## config.mk

```make
export PLATFORM = ihp-sg13g2
export DESIGN_NAME = key_conditioner
export DESIGN_NICKNAME = d
export VERILOG_FILES = /design/src/rtl/key_conditioner.sv
export SDC_FILE = /design/constraint.sdc
export NUM_CORES = 1
export LEC_CHECK = 0
export BUFFER_PORTS_ARGS = -buffer_cell sg13g2_buf_2
export CAP_MARGIN = 20
export CELL_PAD_IN_SITES_DETAIL_PLACEMENT = 1
export CELL_PAD_IN_SITES_GLOBAL_PLACEMENT = 1
export CORE_UTILIZATION = 46
export DETAILED_ROUTE_END_ITERATION = 10
export MAX_ROUTING_LAYER = Metal4
export PLACE_DENSITY_LB_ADDON = 0.1
export RECOVER_POWER = 100
export SYNTH_ARGS = -nofsm -noshare
export SYNTH_HDL_FRONTEND = slang
export SYNTH_SLANG_ARGS = --single-unit
```

## constraint.sdc

```tcl
create_clock -name i_clk -period 1.6 [get_ports i_clk]
set_clock_uncertainty 0.05 [all_clocks]
set_input_delay 0.4 -clock i_clk [delete_from_list [all_inputs] [get_ports i_clk]]
set_output_delay 0.4 -clock i_clk [all_outputs]
set_load 0.005 [all_outputs]
```

## src/rtl/key_conditioner.sv

```systemverilog
// N-channel push-button front end: synchroniser, polarity normalisation, debouncer,
// registered press/release pulses and per-channel auto-repeat strobe.
`timescale 1ns / 1ps

module key_conditioner #(
  parameter int unsigned N               = 4,
  parameter bit          ACTIVE_LOW      = 1'b1,
  parameter int unsigned DEBOUNCE_CYCLES = 1000000,
  parameter int unsigned REPEAT_DELAY    = 25000000,
  parameter int unsigned REPEAT_PERIOD   = 5000000
) (
  input  logic         i_clk,
  input  logic         i_rst_n,
  input  logic [N-1:0] i_keys_in,
  input  logic [N-1:0] i_repeat_en,
  output logic [N-1:0] o_level,
  output logic [N-1:0] o_press,
  output logic [N-1:0] o_release,
  output logic [N-1:0] o_strobe
);

  localparam int unsigned DbW    = (DEBOUNCE_CYCLES > 1) ? $clog2(DEBOUNCE_CYCLES) : 1;
  localparam int unsigned RepMax = (REPEAT_DELAY > REPEAT_PERIOD) ? REPEAT_DELAY
                                                                  : REPEAT_PERIOD;
  localparam int unsigned RepW   = (RepMax > 1) ? $clog2(RepMax) : 1;

  localparam logic [DbW-1:0]  DbLast     = DbW'(DEBOUNCE_CYCLES - 1);
  localparam logic [RepW-1:0] DelayLast  = RepW'(REPEAT_DELAY - 1);
  localparam logic [RepW-1:0] PeriodLast = RepW'(REPEAT_PERIOD - 1);

  typedef enum logic [1:0] {
    StIdle,
    StHold,
    StRepeat
  } state_e;

  for (genvar g = 0; g < N; g++) begin : g_chan
    logic            r_sync1;
    logic            r_sync2;
    logic            w_s;
    logic [DbW-1:0]  r_db_cnt;
    logic [DbW-1:0]  w_db_cnt_next;
    logic            r_level;
    logic            w_level_next;
    logic            w_rise;
    logic            w_fall;
    state_e          r_state;
    state_e          w_state_next;
    logic [RepW-1:0] r_rep_cnt;
    logic [RepW-1:0] w_rep_cnt_next;
    logic            w_strobe_next;
    logic            r_press;
    logic            r_release;
    logic            r_strobe;

    // Flops reset to the idle pin value so reset release never looks like a press.
    always_ff @(posedge i_clk or negedge i_rst_n) begin
      if (!i_rst_n) begin
        r_sync1 <= ACTIVE_LOW;
        r_sync2 <= ACTIVE_LOW;
      end else begin
        r_sync1 <= i_keys_in[g];
        r_sync2 <= r_sync1;
      end
    end

    assign w_s = r_sync2 ^ ACTIVE_LOW;

    // Any cycle agreeing with the current level restarts the stability count.
    always_comb begin
      w_db_cnt_next = '0;
      w_level_next  = r_level;
      if (w_s != r_level) begin
        if (r_db_cnt == DbLast) begin
          w_level_next = w_s;
        end else begin
          w_db_cnt_next = r_db_cnt + DbW'(1);
        end
      end
    end

    assign w_rise = w_level_next & ~r_level;
    assign w_fall = ~w_level_next & r_level;

    always_ff @(posedge i_clk or negedge i_rst_n) begin
      if (!i_rst_n) begin
        r_db_cnt <= '0;
        r_level  <= 1'b0;
      end else begin
        r_db_cnt <= w_db_cnt_next;
        r_level  <= w_level_next;
      end
    end

    // Release outranks everything, including a coinciding repeat terminal count.
    always_comb begin
      w_state_next   = r_state;
      w_rep_cnt_next = r_rep_cnt;
      w_strobe_next  = 1'b0;
      if (w_fall) begin
        w_state_next   = StIdle;
        w_rep_cnt_next = '0;
      end else if (w_rise) begin
        w_state_next   = StHold;
        w_rep_cnt_next = '0;
        w_strobe_next  = 1'b1;
      end else begin
        case (r_state)
          StIdle: begin
            w_rep_cnt_next = '0;
          end
          StHold: begin
            if (!i_repeat_en[g]) begin
              w_rep_cnt_next = '0;
            end else if (r_rep_cnt == DelayLast) begin
              w_strobe_next  = 1'b1;
              w_rep_cnt_next = '0;
              w_state_next   = StRepeat;
            end else begin
              w_rep_cnt_next = r_rep_cnt + RepW'(1);
            end
          end
          StRepeat: begin
            if (!i_repeat_en[g]) begin
              w_rep_cnt_next = '0;
              w_state_next   = StHold;
            end else if (r_rep_cnt == PeriodLast) begin
              w_strobe_next  = 1'b1;
              w_rep_cnt_next = '0;
            end else begin
              w_rep_cnt_next = r_rep_cnt + RepW'(1);
            end
          end
          default: begin
            w_state_next   = StIdle;
            w_rep_cnt_next = '0;
          end
        endcase
      end
    end

    always_ff @(posedge i_clk or negedge i_rst_n) begin
      if (!i_rst_n) begin
        r_state   <= StIdle;
        r_rep_cnt <= '0;
      end else begin
        r_state   <= w_state_next;
        r_rep_cnt <= w_rep_cnt_next;
      end
    end

    always_ff @(posedge i_clk or negedge i_rst_n) begin
      if (!i_rst_n) begin
        r_press   <= 1'b0;
        r_release <= 1'b0;
        r_strobe  <= 1'b0;
      end else begin
        r_press   <= w_rise;
        r_release <= w_fall;
        r_strobe  <= w_strobe_next;
      end
    end

    assign o_level[g]   = r_level;
    assign o_press[g]   = r_press;
    assign o_release[g] = r_release;
    assign o_strobe[g]  = r_strobe;
  end

endmodule

```

[Yosys cells after proc, flatten, opt, wreduce, memory -nomap -nowiden]
Cells that the tools add are included.
Storage, ports and cells
  flip-flop bits (word level): 212
  input port bits: 10
Cells by class
  bitwise operators: 20
  reductions and logical operators: 8
  add/sub/neg operators: 8
  equal/unequal tests: 40
  multiplexer cells: 96
Operator list (count)
  2-to-1 mux 25 bit: 24
  case mux 25 bit (2 select lines): 4
  2-to-1 mux 20 bit: 8
  adder 25 x 1 -> 25 bit, second input constant: 4
  equality test 25 x 23 -> 1 bit, second input constant: 4
  equality test 25 bit, second input constant: 4
  adder 20 x 1 -> 20 bit, second input constant: 4
  equality test 20 bit, second input constant: 4
  inequality test 4 bit, second input constant: 12
  2-to-1 mux 2 bit: 20
  2-to-1 mux 1 bit: 32
  case mux 2 bit (3 select lines): 4
  AND reduction 4 bit: 4
  inequality test 3 bit, second input constant: 4
  NOT 1 bit: 12
  bitwise AND 1 bit: 8
  equality test 2 x 1 -> 1 bit, second input constant: 4
  equality test 2 bit, second input constant: 4
  zero test 2 bit: 4
  case mux 1 bit (2 select lines): 4
  inequality test 1 bit: 4

[Longest topological paths before layout]
Gate-level depths: netlist of the first run.
  depth after elaboration: 7
  mapped depth: 9
  depth with buffers taken out: 7

[Least setup slack after synthesis of the first run]
Ideal clock, no wire load.
  path type: flip-flop to flip-flop
  from: register g_chan[3].r_db_cnt[0]
  to: register g_chan[3].r_db_cnt[19]
  arrival: 1.306 ns
  library setup time: 0.121 ns
  data required time: 1.429 ns
  buffers on the path: 1
  setup slack: 0.122 ns
  cell stages (with the launch flop): 8
  path through: dfrbpq_1 nand4_1 nor4_1 and4_1 buf_8 nand4_1 xor2_1 nor2_1
Between the ends
  word-level cells in the longest chain between the ends: 3
RTL lines
  start: declaration: RTL line 41  | logic [DbW-1:0] r_db_cnt;
  start signal: assignment: RTL line 90  | r_db_cnt <= w_db_cnt_next;
  adder 20 x 1 -> 20 bit or equality test 20 bit (tied branches): RTL line 77, 74
  2-to-1 mux 20 bit (*): RTL line 74  | if (r_db_cnt == DbLast) begin
  2-to-1 mux 20 bit (*): RTL line 73  | if (w_s != r_level) begin
  named net g_chan[3].w_db_cnt_next[19]: RTL line 42  | logic [DbW-1:0] w_db_cnt_next;
The timed path passes the listed nets; every way through them passes the cells marked *.
A chain may end at the register's enable or synchronous reset.

[Worst setup path in the final report of the first run]
  from: register g_chan[2].r_db_cnt[0]
  to: register g_chan[2].r_db_cnt[17]
Between the ends
  word-level cells in the longest chain between the ends: 3
RTL lines (RTL line)
  start: declaration: 41
  start signal: assignment: 90
  adder 20 x 1 -> 20 bit or equality test 20 bit (tied branches): 77, 74
  2-to-1 mux 20 bit (*): 74
  2-to-1 mux 20 bit (*): 73
  named net g_chan[2].w_db_cnt_next[17]: 42
Marked as above.

==> reports/qor.yml, run 1 <==
status: "completed"
worst_pin_slew_ns: 0.273
hpwlAfterDp_um: 21000
drive_gt1_frac: 0.0628
io_pins: 26
yosysUniqueCellTypes: 34
crit_chain: "and4_1 > buf_1 > and4_1 > and4_1 > nand4_1 > xor2_1 > nor2_1"
synth_top_area_cell: "dfrbpq_1"
crit_path_max_fanout: 5
initial_core_util: 0.468
ys.flop_type: "dfrbpq_1"
grt_overflow: 0
drv_cap: 0
grt_pass1_wl_um: 47500
dieArea_sq_um: 56900
grt_pass1_vias: 7903
crit_top_cell: "and4_1"
grt.total_usage: 0.0923
row_count: 53
drt_pass1_iterations: 4
pre_cts_slack_ns: -0.00822
h-tree-depth: 2
post-route-period-util: 0.929
vias: 7118
cp_slowest_cell: "and4_1"
finalSetupViolCount: 0
clkSinkCount: 212
nets: 1188
setup_ws_ns: 0.114
areaGrowthSynthToFinish_pct: 9.58
synth_fp_nets: 1098
yosysSeqAreaShare: 0.545
hold_viol_final: 0
avgSynthCellArea_sq_um: 17.5
root_buffer: "buf_8"
antenna_left: 0
antenna_cells: 0
cts_buffers: 32
drc: 0
cp-start-kind: "flip-flop"
cp-end-kind: "flip-flop"
path_delay_family: "simple AND/OR/NAND/NOR gates"
n_fill_cell: 2630
synth-seq-cells: 212
place_congestion: 0.561
clkTransAtPathRegs_ns: 0.03
via_per_inst: 6.04
totalPowerFinal_mw: 11.7
rsz0062_at_grt: "no"
cp_slowest_stage_delay_ns: 0.25
min_period_ns: 1.49
yosysMostFrequentCell: "nor2_1"
syn_inst: 1088
tap_cells: 0
max-slew-margin-rel: 0.891
die_h_um: 239
cts_tree: "done"
fmax_mhz: 673
cp.arrival_ns: 1.60
detail_route.wirelength_um: 28300
drv_fanout: 0
clk_path_buf_depth: 3
syn_area_sq_um: 19100
p_per_area_nw_per_um2: 562
die_w_um: 239
clk_latency_ns: 0.30
min_path_type: "reg2reg"
synthTopCellsByCount: "nor2_1 (216), dfrbpq_1 (212), xor2_1 (97)"
grt_max_degree: 9
wire_per_inst_um: 24.0
crit_buf_inv: 1
port-buffer-count: 25
synth_warnings: 1
core_area_sq_um: 40700
synth.top_cell.area_share: 0.545
antenna_found_initial: 0
path_class: "reg2reg"
netlist_top_cells_area: "dfrbpq_1 (54%), nor2_1 (8.2%), xor2_1 (7.4%), xnor2_1 (5.7%), nand4_1 (2.8%)"
vdd_ir_drop_max_mv: 5.60
crit_required_ns: 1.72
hold_buffers: 0
drtIter0Drc: 280
p_leak_nw: 1240
drv_slew: 0
-- layout by cell type, fill, tap and decap left out, types with 26 or more instances in the layout --
cell / n
nor2_1: 216
dfrbpq_1: 212
buf_16: 28
xnor2_1: 75
inv_1: 41
nand4_1: 49
nand2_1: 70
nand3_1: 47
and2_1: 26
buf_1: 110
xor2_1: 97
-- cell type report --
class	instances	area (sq um)	share of cell area
Sequential cell	212	10400	0.497
Clock buffer	33	1390	0.0665
Multi-Input combinational cell	761	7880	0.377
Timing Repair Buffer	130	994	0.0476
Clock inverter	1	10.9	0.000521
Inverter	41	223	0.0107
-- what timing repair did --
item,CTS,global route
endpoints found under the setup margin,6,68
pin swaps,1,6
gates resized for setup,0,13
setup buffers,2,6
-- kinds of logic after synthesis --
| logic type | share of synthesized area |
|---|---|
| AND/OR/NAND/NOR | 0.247 |
| flip-flops | 0.545 |
| XOR/XNOR | 0.131 |
| buffers and inverters | 0.0450 |
| AO/OA/AOI/OAI | 0.0295 |
| multiplexers | 0.00200 |
-- flip-flops by register name (all words and copies together) (netlist names) --
| signal | cells |
|---|---|
| g_chan.r_rep_cnt | 100 |
| g_chan.r_db_cnt | 80 |
| g_chan.r_state | 8 |
| g_chan.r_level | 4 |
| g_chan.r_press | 4 |
| g_chan.r_release | 4 |
| g_chan.r_strobe | 4 |
| g_chan.r_sync1 | 4 |
| g_chan.r_sync2 | 4 |
-- where the power goes --
group	total, mW	internal (mW)	switching [mW]
Sequential	7.26	7.23	0.0376
Clock	4.24	2.76	1.48
Combinational	0.243	0.0758	0.167
Total	11.7	10.1	1.68
-- per-layer routing --
layer   vias to the layer above  track usage  share of wire  wire length [um]
Metal1                     3929            -              -                 -
Metal2                     3161        0.169           0.57             16000
Metal3                       28        0.104           0.43             12100
Metal4                        0            0         0.0053               149
Metal5                        -            -              0                 0
-- stage by stage --
step	util	instances	setup TNS, ns	area [sq um]	hold WS, ns
global route	0.513	1178	0	20900	0.118
global placement	0.478	1136	0	19500	0.139
floorplan	-	1088	0	19100	0.134
CTS	0.513	1172	0	20900	0.132
detailed placement	0.478	1136	-0.0176	19500	0.136
finish	0.513	1178	0	20900	0.143
-- final timing paths --
path,startpoint,end,slack [ns],depth (start not counted)
min in group asynchronous,i_rst_n,g_chan[3].r_rep_cnt[14],0.58,2
max,g_chan[2].r_db_cnt[0],g_chan[2].r_db_cnt[17],0.11,7
max reg2reg,g_chan[2].r_db_cnt[0],g_chan[2].r_db_cnt[17],0.11,7
min,g_chan[3].r_sync1,g_chan[3].r_sync2,0.14,0
min reg2reg,g_chan[3].r_sync1,g_chan[3].r_sync2,0.14,0
max in group asynchronous,i_rst_n,g_chan[1].r_rep_cnt[12],0.31,4
Note: power is estimated with default switching activity, not from simulation.
==> run 2, diff against run 1 <==
--- a/config.mk
+++ b/config.mk
@@ -9,7 +9,7 @@
 export CAP_MARGIN = 20
 export CELL_PAD_IN_SITES_DETAIL_PLACEMENT = 1
 export CELL_PAD_IN_SITES_GLOBAL_PLACEMENT = 1
-export CORE_UTILIZATION = 46
+export CORE_UTILIZATION = 51
 export DETAILED_ROUTE_END_ITERATION = 10
 export MAX_ROUTING_LAYER = Metal4
 export PLACE_DENSITY_LB_ADDON = 0.1
==> constraint.sdc (replaced) <==
create_clock -name i_clk -period 1.4 [get_ports i_clk]
set_clock_uncertainty 0.05 [all_clocks]
set_input_delay 0.35 -clock i_clk [delete_from_list [all_inputs] [get_ports i_clk]]
set_output_delay 0.35 -clock i_clk [all_outputs]
set_load 0.005 [all_outputs]
==> reports/qor.yml, run 2 (synthesized netlist as in run 1, its figures left out) <==
status: "finished with violations"
violations: "negative setup slack"
io_pins: 26  # unchanged
setup_ws_ns: -0.00246  # -0.117 ns
wire_per_inst_um: 23.2  # -3.2%
die_w_um: 228  # -4.3%
p_per_area_nw_per_um2: 612  # +8.8%
crit_path_max_fanout: 6  # +1
h-tree-depth: 2  # unchanged
hold_buffers: 0  # unchanged
areaGrowthSynthToFinish_pct: 15.5
fmax_mhz: 713  # +6.0%
antenna_cells: 0  # unchanged
placedInstanceArea_sq_um: 20100  # +3.4%
reg_top3: "g_chan.r_rep_cnt (100), g_chan.r_db_cnt (80), g_chan.r_state (8)"
p_leak_nw: 893  # -28%
min_path_type: "in2reg"
grt_overflow: 0  # unchanged
clkTransAtPathRegs_ns: 0.03  # about the same
initial_core_util: 0.523  # +0.0541
dieArea_sq_um: 52100  # -8.4%
via_per_inst: 5.97  # -1.2%
die_h_um: 228  # -4.3%
drt_pass1_iterations: 4  # unchanged
drv_slew: 0  # unchanged
clkSinkCount: 212  # unchanged
rsz0062_at_grt: "yes"
cp_slowest_stage_delay_ns: 0.18  # -0.07 ns
mostFrequentLayoutCells: "buf_1 (205), dfrbpq_1 (201), nor2_1 (199)"
cp_slowest_cell: "dfrbpq_2"
path_class: "reg2reg"
cp-start-kind: "flip-flop"
hold_viol_final: 0  # unchanged
crit_required_ns: 1.53  # -0.19 ns
cp.arrival_ns: 1.53  # -0.07 ns
vias: 7726  # +8.5%
row_count: 50  # -5.7%
crit_top_cell: "buf_1"
crit_chain: "nand4_1 > buf_1 > or2_1 > nor4_2 > a21oi_2 > buf_1 > o21ai_1 > buf_4 > nor2_1"
place_congestion: 0.561  # about the same
core_area_sq_um: 36500  # -10%
crit_buf_inv: 3  # +2
wl_metal4_um: 311  # +110%
drive_gt1_frac: 0.111  # +0.0477
regMostFlops: "g_chan.r_rep_cnt"
root_buffer: "buf_8"
min_period_ns: 1.40  # -0.0835 ns
cp-end-kind: "flip-flop"
hpwlAfterDp_um: 21900  # +4.5%
largest_reg_flops: 100  # unchanged
drv_cap: 0  # unchanged
drc: 0  # unchanged
metal2Wirelength_um: 17400  # +8.7%
detail_route.wirelength_um: 30100  # +6.3%
antenna_found_initial: 0  # unchanged
port-buffer-count: 25  # unchanged
nets: 1304  # +9.8%
cts_buffers: 32  # unchanged
final_area_sq_um: 22000  # +5.4%
drtIter0Drc: 207  # -26%
dr_wl_metal3_um: 12300  # +1.9%
grt_pass1_wl_um: 50300  # +6.0%
post-route-period-util: 1.00  # +0.0731
vdd_ir_drop_max_mv: 10.6  # +90%
drv_fanout: 0  # unchanged
final_common_cell: "buf_1"
grt_max_degree: 9  # unchanged
cts_tree: "done"
tap_cells: 0  # unchanged
grt_pass1_vias: 8427  # +6.6%
clk_latency_ns: 0.30  # about the same
path_delay_family: "simple AND/OR/NAND/NOR gates"
grt.total_usage: 0.106  # +0.0140
max-slew-margin-rel: 0.899  # +0.00830
finalSetupViolCount: 1  # +1
clk_path_buf_depth: 3  # unchanged
whs_ns: 0.112  # -0.0309 ns
worst_pin_slew_ns: 0.252  # -0.0208 ns
antenna_left: 0  # unchanged
==> run 2: cell types whose count changed in the layout (fill, tap and decap cells not counted), sizes merged <==
cell / delta
buf: +116
==> run 2: final timing paths <==
check | start | to | slack [ns] | depth (start not counted)
min reg2reg | g_chan[3].r_sync1 | g_chan[3].r_sync2 | 0.14 | 0
min in group asynchronous | i_rst_n | g_chan[0].r_rep_cnt[5] | 0.46 | 2
max in group asynchronous | i_rst_n | g_chan[1].r_state[1] | 0.24 | 4
min | i_keys_in[2] | g_chan[2].r_sync1 | 0.11 | 2
max reg2reg | g_chan[3].r_db_cnt[2] | g_chan[3].r_rep_cnt[19] | -0.002 | 9
max | g_chan[3].r_db_cnt[2] | g_chan[3].r_rep_cnt[19] | -0.002 | 9
==> run 2: cell type report <==
cell class / count / area (sq um)
Clock buffer: 33 / 1390
Sequential cell: 212 / 10400
Multi-Input combinational cell: 761 / 8060
Timing Repair Buffer: 246 / 1920
Clock inverter: 1 / 10.9
Fill cell: 2295 / 14500
Inverter: 41 / 223
==> run 2: metrics by stage <==
step / instances / utilization / setup slack, ns / setup TNS (ns) / power, mW
CTS: 1261 / 0.592 / 0.00561 / 0 / 13.5
detailed placement: 1219 / 0.552 / -0.0301 / -0.238 / 8.69
finish: 1294 / 0.603 / -0.00246 / -0.00246 / 13.5
floorplan: 1088 / - / -0.0311 / -0.305 / 8.50
global placement: 1218 / 0.551 / -0.0259 / -0.144 / 8.67
global route: 1294 / 0.603 / -0.0925 / -2.73 / 13.8
==> run 2: worst register-to-register path: cells and delay by family, from the launching register on <==
family / cells / stage delay [ns]
AOI/OAI and AO/OA: 2 / 0.19
buffers and inverters: 3 / 0.35
DFF: 1 / 0.18
and+or+nand+nor: 4 / 0.53
==> run 2: power by group <==
group          internal, mW  switching [mW]
registers              8.26          0.0252
clock network          3.16            1.70
logic                 0.106           0.223
==> run 2: what timing repair did <==
| item | CTS | global route |
|---|---|---|
| resized for setup | 3 | 65 |
| setup endpoints to repair | 23 | 120 |
| setup buffers | 8 | 33 |
| pin swaps | 8 | 61 |
==> run 2: per-layer routing <==
metal   vias up  global-route usage  part of all wire
Metal1     4175                   -                 -
Metal2     3487               0.199              0.58
Metal3       64               0.117              0.41
Metal4        0                   0             0.010
Metal5        -                   -                 0
==> run 3, diff against run 2 <==
==> constraint.sdc (replaced) <==
create_clock -name i_clk -period 1.46 [get_ports i_clk]
set_clock_uncertainty 0.05 [all_clocks]
set_input_delay 0.365 -clock i_clk [delete_from_list [all_inputs] [get_ports i_clk]]
set_output_delay 0.365 -clock i_clk [all_outputs]
set_load 0.005 [all_outputs]
==> reports/qor.yml, run 3 (synthesized netlist as in run 1, its figures left out) <==
via_per_inst: 5.96  # -0.13%
drv_fanout: 0  # unchanged
port-buffer-count: 25  # unchanged
core_area_sq_um: 36500  # unchanged
drive_gt1_frac: 0.0822  # -0.0283
reg_top3: "g_chan.r_rep_cnt (100), g_chan.r_db_cnt (80), g_chan.r_state (8)"
final_area_sq_um: 21500  # -2.3%
crit_chain: "nand4_1 > nor4_2 > and4_2 > nand4_1 > xor2_1 > nor2_1"
cp_slowest_stage_delay_ns: 0.26  # +0.08 ns
h-tree-depth: 2  # unchanged
crit_required_ns: 1.58  # +0.05 ns
antenna_found_initial: 0  # unchanged
p_switching_mw: 1.87  # -3.9%
antenna_left: 0  # unchanged
vdd_ir_drop_max_mv: 10.4  # -2.5%
max-slew-margin-rel: 0.876  # -0.0230
wl_metal4_um: 105  # -66%
root_buffer: "buf_8"
mostFrequentLayoutCells: "nor2_1 (215), dfrbpq_1 (210), buf_1 (161)"
path_class: "reg2reg"
grt.total_usage: 0.103  # -0.00333
die_w_um: 228  # unchanged
vias: 7400  # -4.2%
drt_pass1_iterations: 4  # unchanged
whs_ns: 0.121  # +0.00933 ns
ff2ff_setup_slack_ns: 0.06  # +0.06 ns
fin_setup_tns_ns: 0  # +0.00246 ns
status: "completed"
cts_buffers: 32  # unchanged
fmax_mhz: 714  # +0.18%
p_per_area_nw_per_um2: 601  # -1.8%
cts_tree: "done"
post-route-period-util: 0.959  # -0.0429
p_seq_frac: 0.616  # about the same
min_path_type: "in2reg"
combPwrFrac: 0.023  # about the same
cp_slowest_cell: "and4_2"
largest_reg_flops: 100  # unchanged
nets: 1251  # -4.1%
clkTransAtPathRegs_ns: 0.03  # about the same
dr_wl_metal3_um: 11900  # -3.2%
hold_viol_final: 0  # unchanged
metal2Wirelength_um: 17000  # -2.6%
areaGrowthSynthToFinish_pct: 12.8
io_pins: 26  # unchanged
grt_max_degree: 9  # unchanged
n_fill_cell: 2284  # -0.48%
drtIter0Drc: 301  # +45%
crit_top_cell: "nand4_1"
worst_pin_slew_ns: 0.310  # +0.0576 ns
grt_overflow: 0  # unchanged
cp-end-kind: "flip-flop"
cell_internal_pwr_mw: 11.0  # -4.2%
clk_latency_ns: 0.30  # about the same
initial_core_util: 0.523  # unchanged
final_common_cell: "nor2_1"
crit_path_max_fanout: 6  # unchanged
clk_path_buf_depth: 3  # unchanged
netSwitchingFraction: 0.145  # +0.000306
cp-start-kind: "flip-flop"
detail_route.wirelength_um: 29000  # -3.5%
tap_cells: 0  # unchanged
wire_per_inst_um: 23.4  # +0.61%
min_period_ns: 1.40  # -0.00247 ns
placedInstanceArea_sq_um: 19900  # -1.1%
drv_cap: 0  # unchanged
regMostFlops: "g_chan.r_rep_cnt"
hold_buffers: 0  # unchanged
place_congestion: 0.548  # -2.2%
hpwlAfterDp_um: 21400  # -2.4%
p_leak_nw: 935  # +4.7%
dieArea_sq_um: 52100  # unchanged
cp.arrival_ns: 1.52  # about the same
row_count: 50  # unchanged
grt_pass1_vias: 8089  # -4.0%
antenna_cells: 0  # unchanged
clockPowerShare: 0.361  # about the same
grt_pass1_wl_um: 48400  # -3.7%
drv_slew: 0  # unchanged
clkSinkCount: 212  # unchanged
drc: 0  # unchanged
die_h_um: 228  # unchanged
finalSetupViolCount: 0  # -1
run 3: cell count changes in the layout (fill, tap and decap cells not counted), sizes merged:
cell  delta
buf     -53
run 3: per-stage QoR:
step / std cells / worst slack, ns / power [mW] / util
floorplan: 1088 / -0.0176 / 8.15 / -
global placement: 1178 / 0.0221 / 8.33 / 0.546
detailed placement: 1178 / -0.0446 / 8.34 / 0.546
CTS: 1214 / 0.0158 / 13.0 / 0.586
global route: 1241 / -0.0284 / 13.2 / 0.589
finish: 1241 / 0.0600 / 12.9 / 0.589
run 3: timing repair:
action | 4_1_cts | 5_1_grt
pin swaps | 2 | 25
gates resized for setup | 6 | 31
endpoints found under the setup margin | 34 | 108
hold endpoints to repair | 0 | 0
setup buffers | 2 | 27
run 3: worst max-delay path, delay by kind of cell (launching register included):
kind / cells / cell delay [ns]
DFF: 1 / 0.22
and+or+nand+nor: 5 / 0.87
xor gates and xnor gates: 1 / 0.12
run 3: area by class of cell:
cell class	instances	area, sq um	area share
Clock inverter	1	10.9	0.000507
Clock buffer	33	1390	0.0646
Inverter	41	223	0.0104
Sequential cell	212	10400	0.483
Timing Repair Buffer	193	1520	0.0709
Multi-Input combinational cell	761	7960	0.370
run 3: final timing paths:
path	cells after the start	to	from
worst max-delay path	6	g_chan[0].r_db_cnt[18]	g_chan[0].r_db_cnt[1]
worst min-delay path	2	g_chan[1].r_sync1	i_keys_in[1]
worst max register to register	6	g_chan[0].r_db_cnt[18]	g_chan[0].r_db_cnt[1]
worst min register to register	0	g_chan[1].r_sync2	g_chan[1].r_sync1
max in group asynchronous	5	g_chan[2].r_db_cnt[1]	i_rst_n
min in group asynchronous	1	g_chan[3].r_rep_cnt[0]	i_rst_n
run 3: routing by layer:
layer,vias to the layer above,part of all wire,track usage
Metal2,3320,0.58,0.194
Metal4,0,0.0036,0
Metal1,4048,-,-
Metal5,-,0,-
Metal3,32,0.41,0.112
run 3: power groups by stage:
stage,Sequential [mW],Combinational [mW],Clock [mW]
global route,7.95,0.338,4.92
finish,7.95,0.296,4.67
floorplan,8.02,0.129,0
global placement,8.01,0.316,0
detailed placement,8.01,0.322,0
CTS,7.95,0.325,4.72
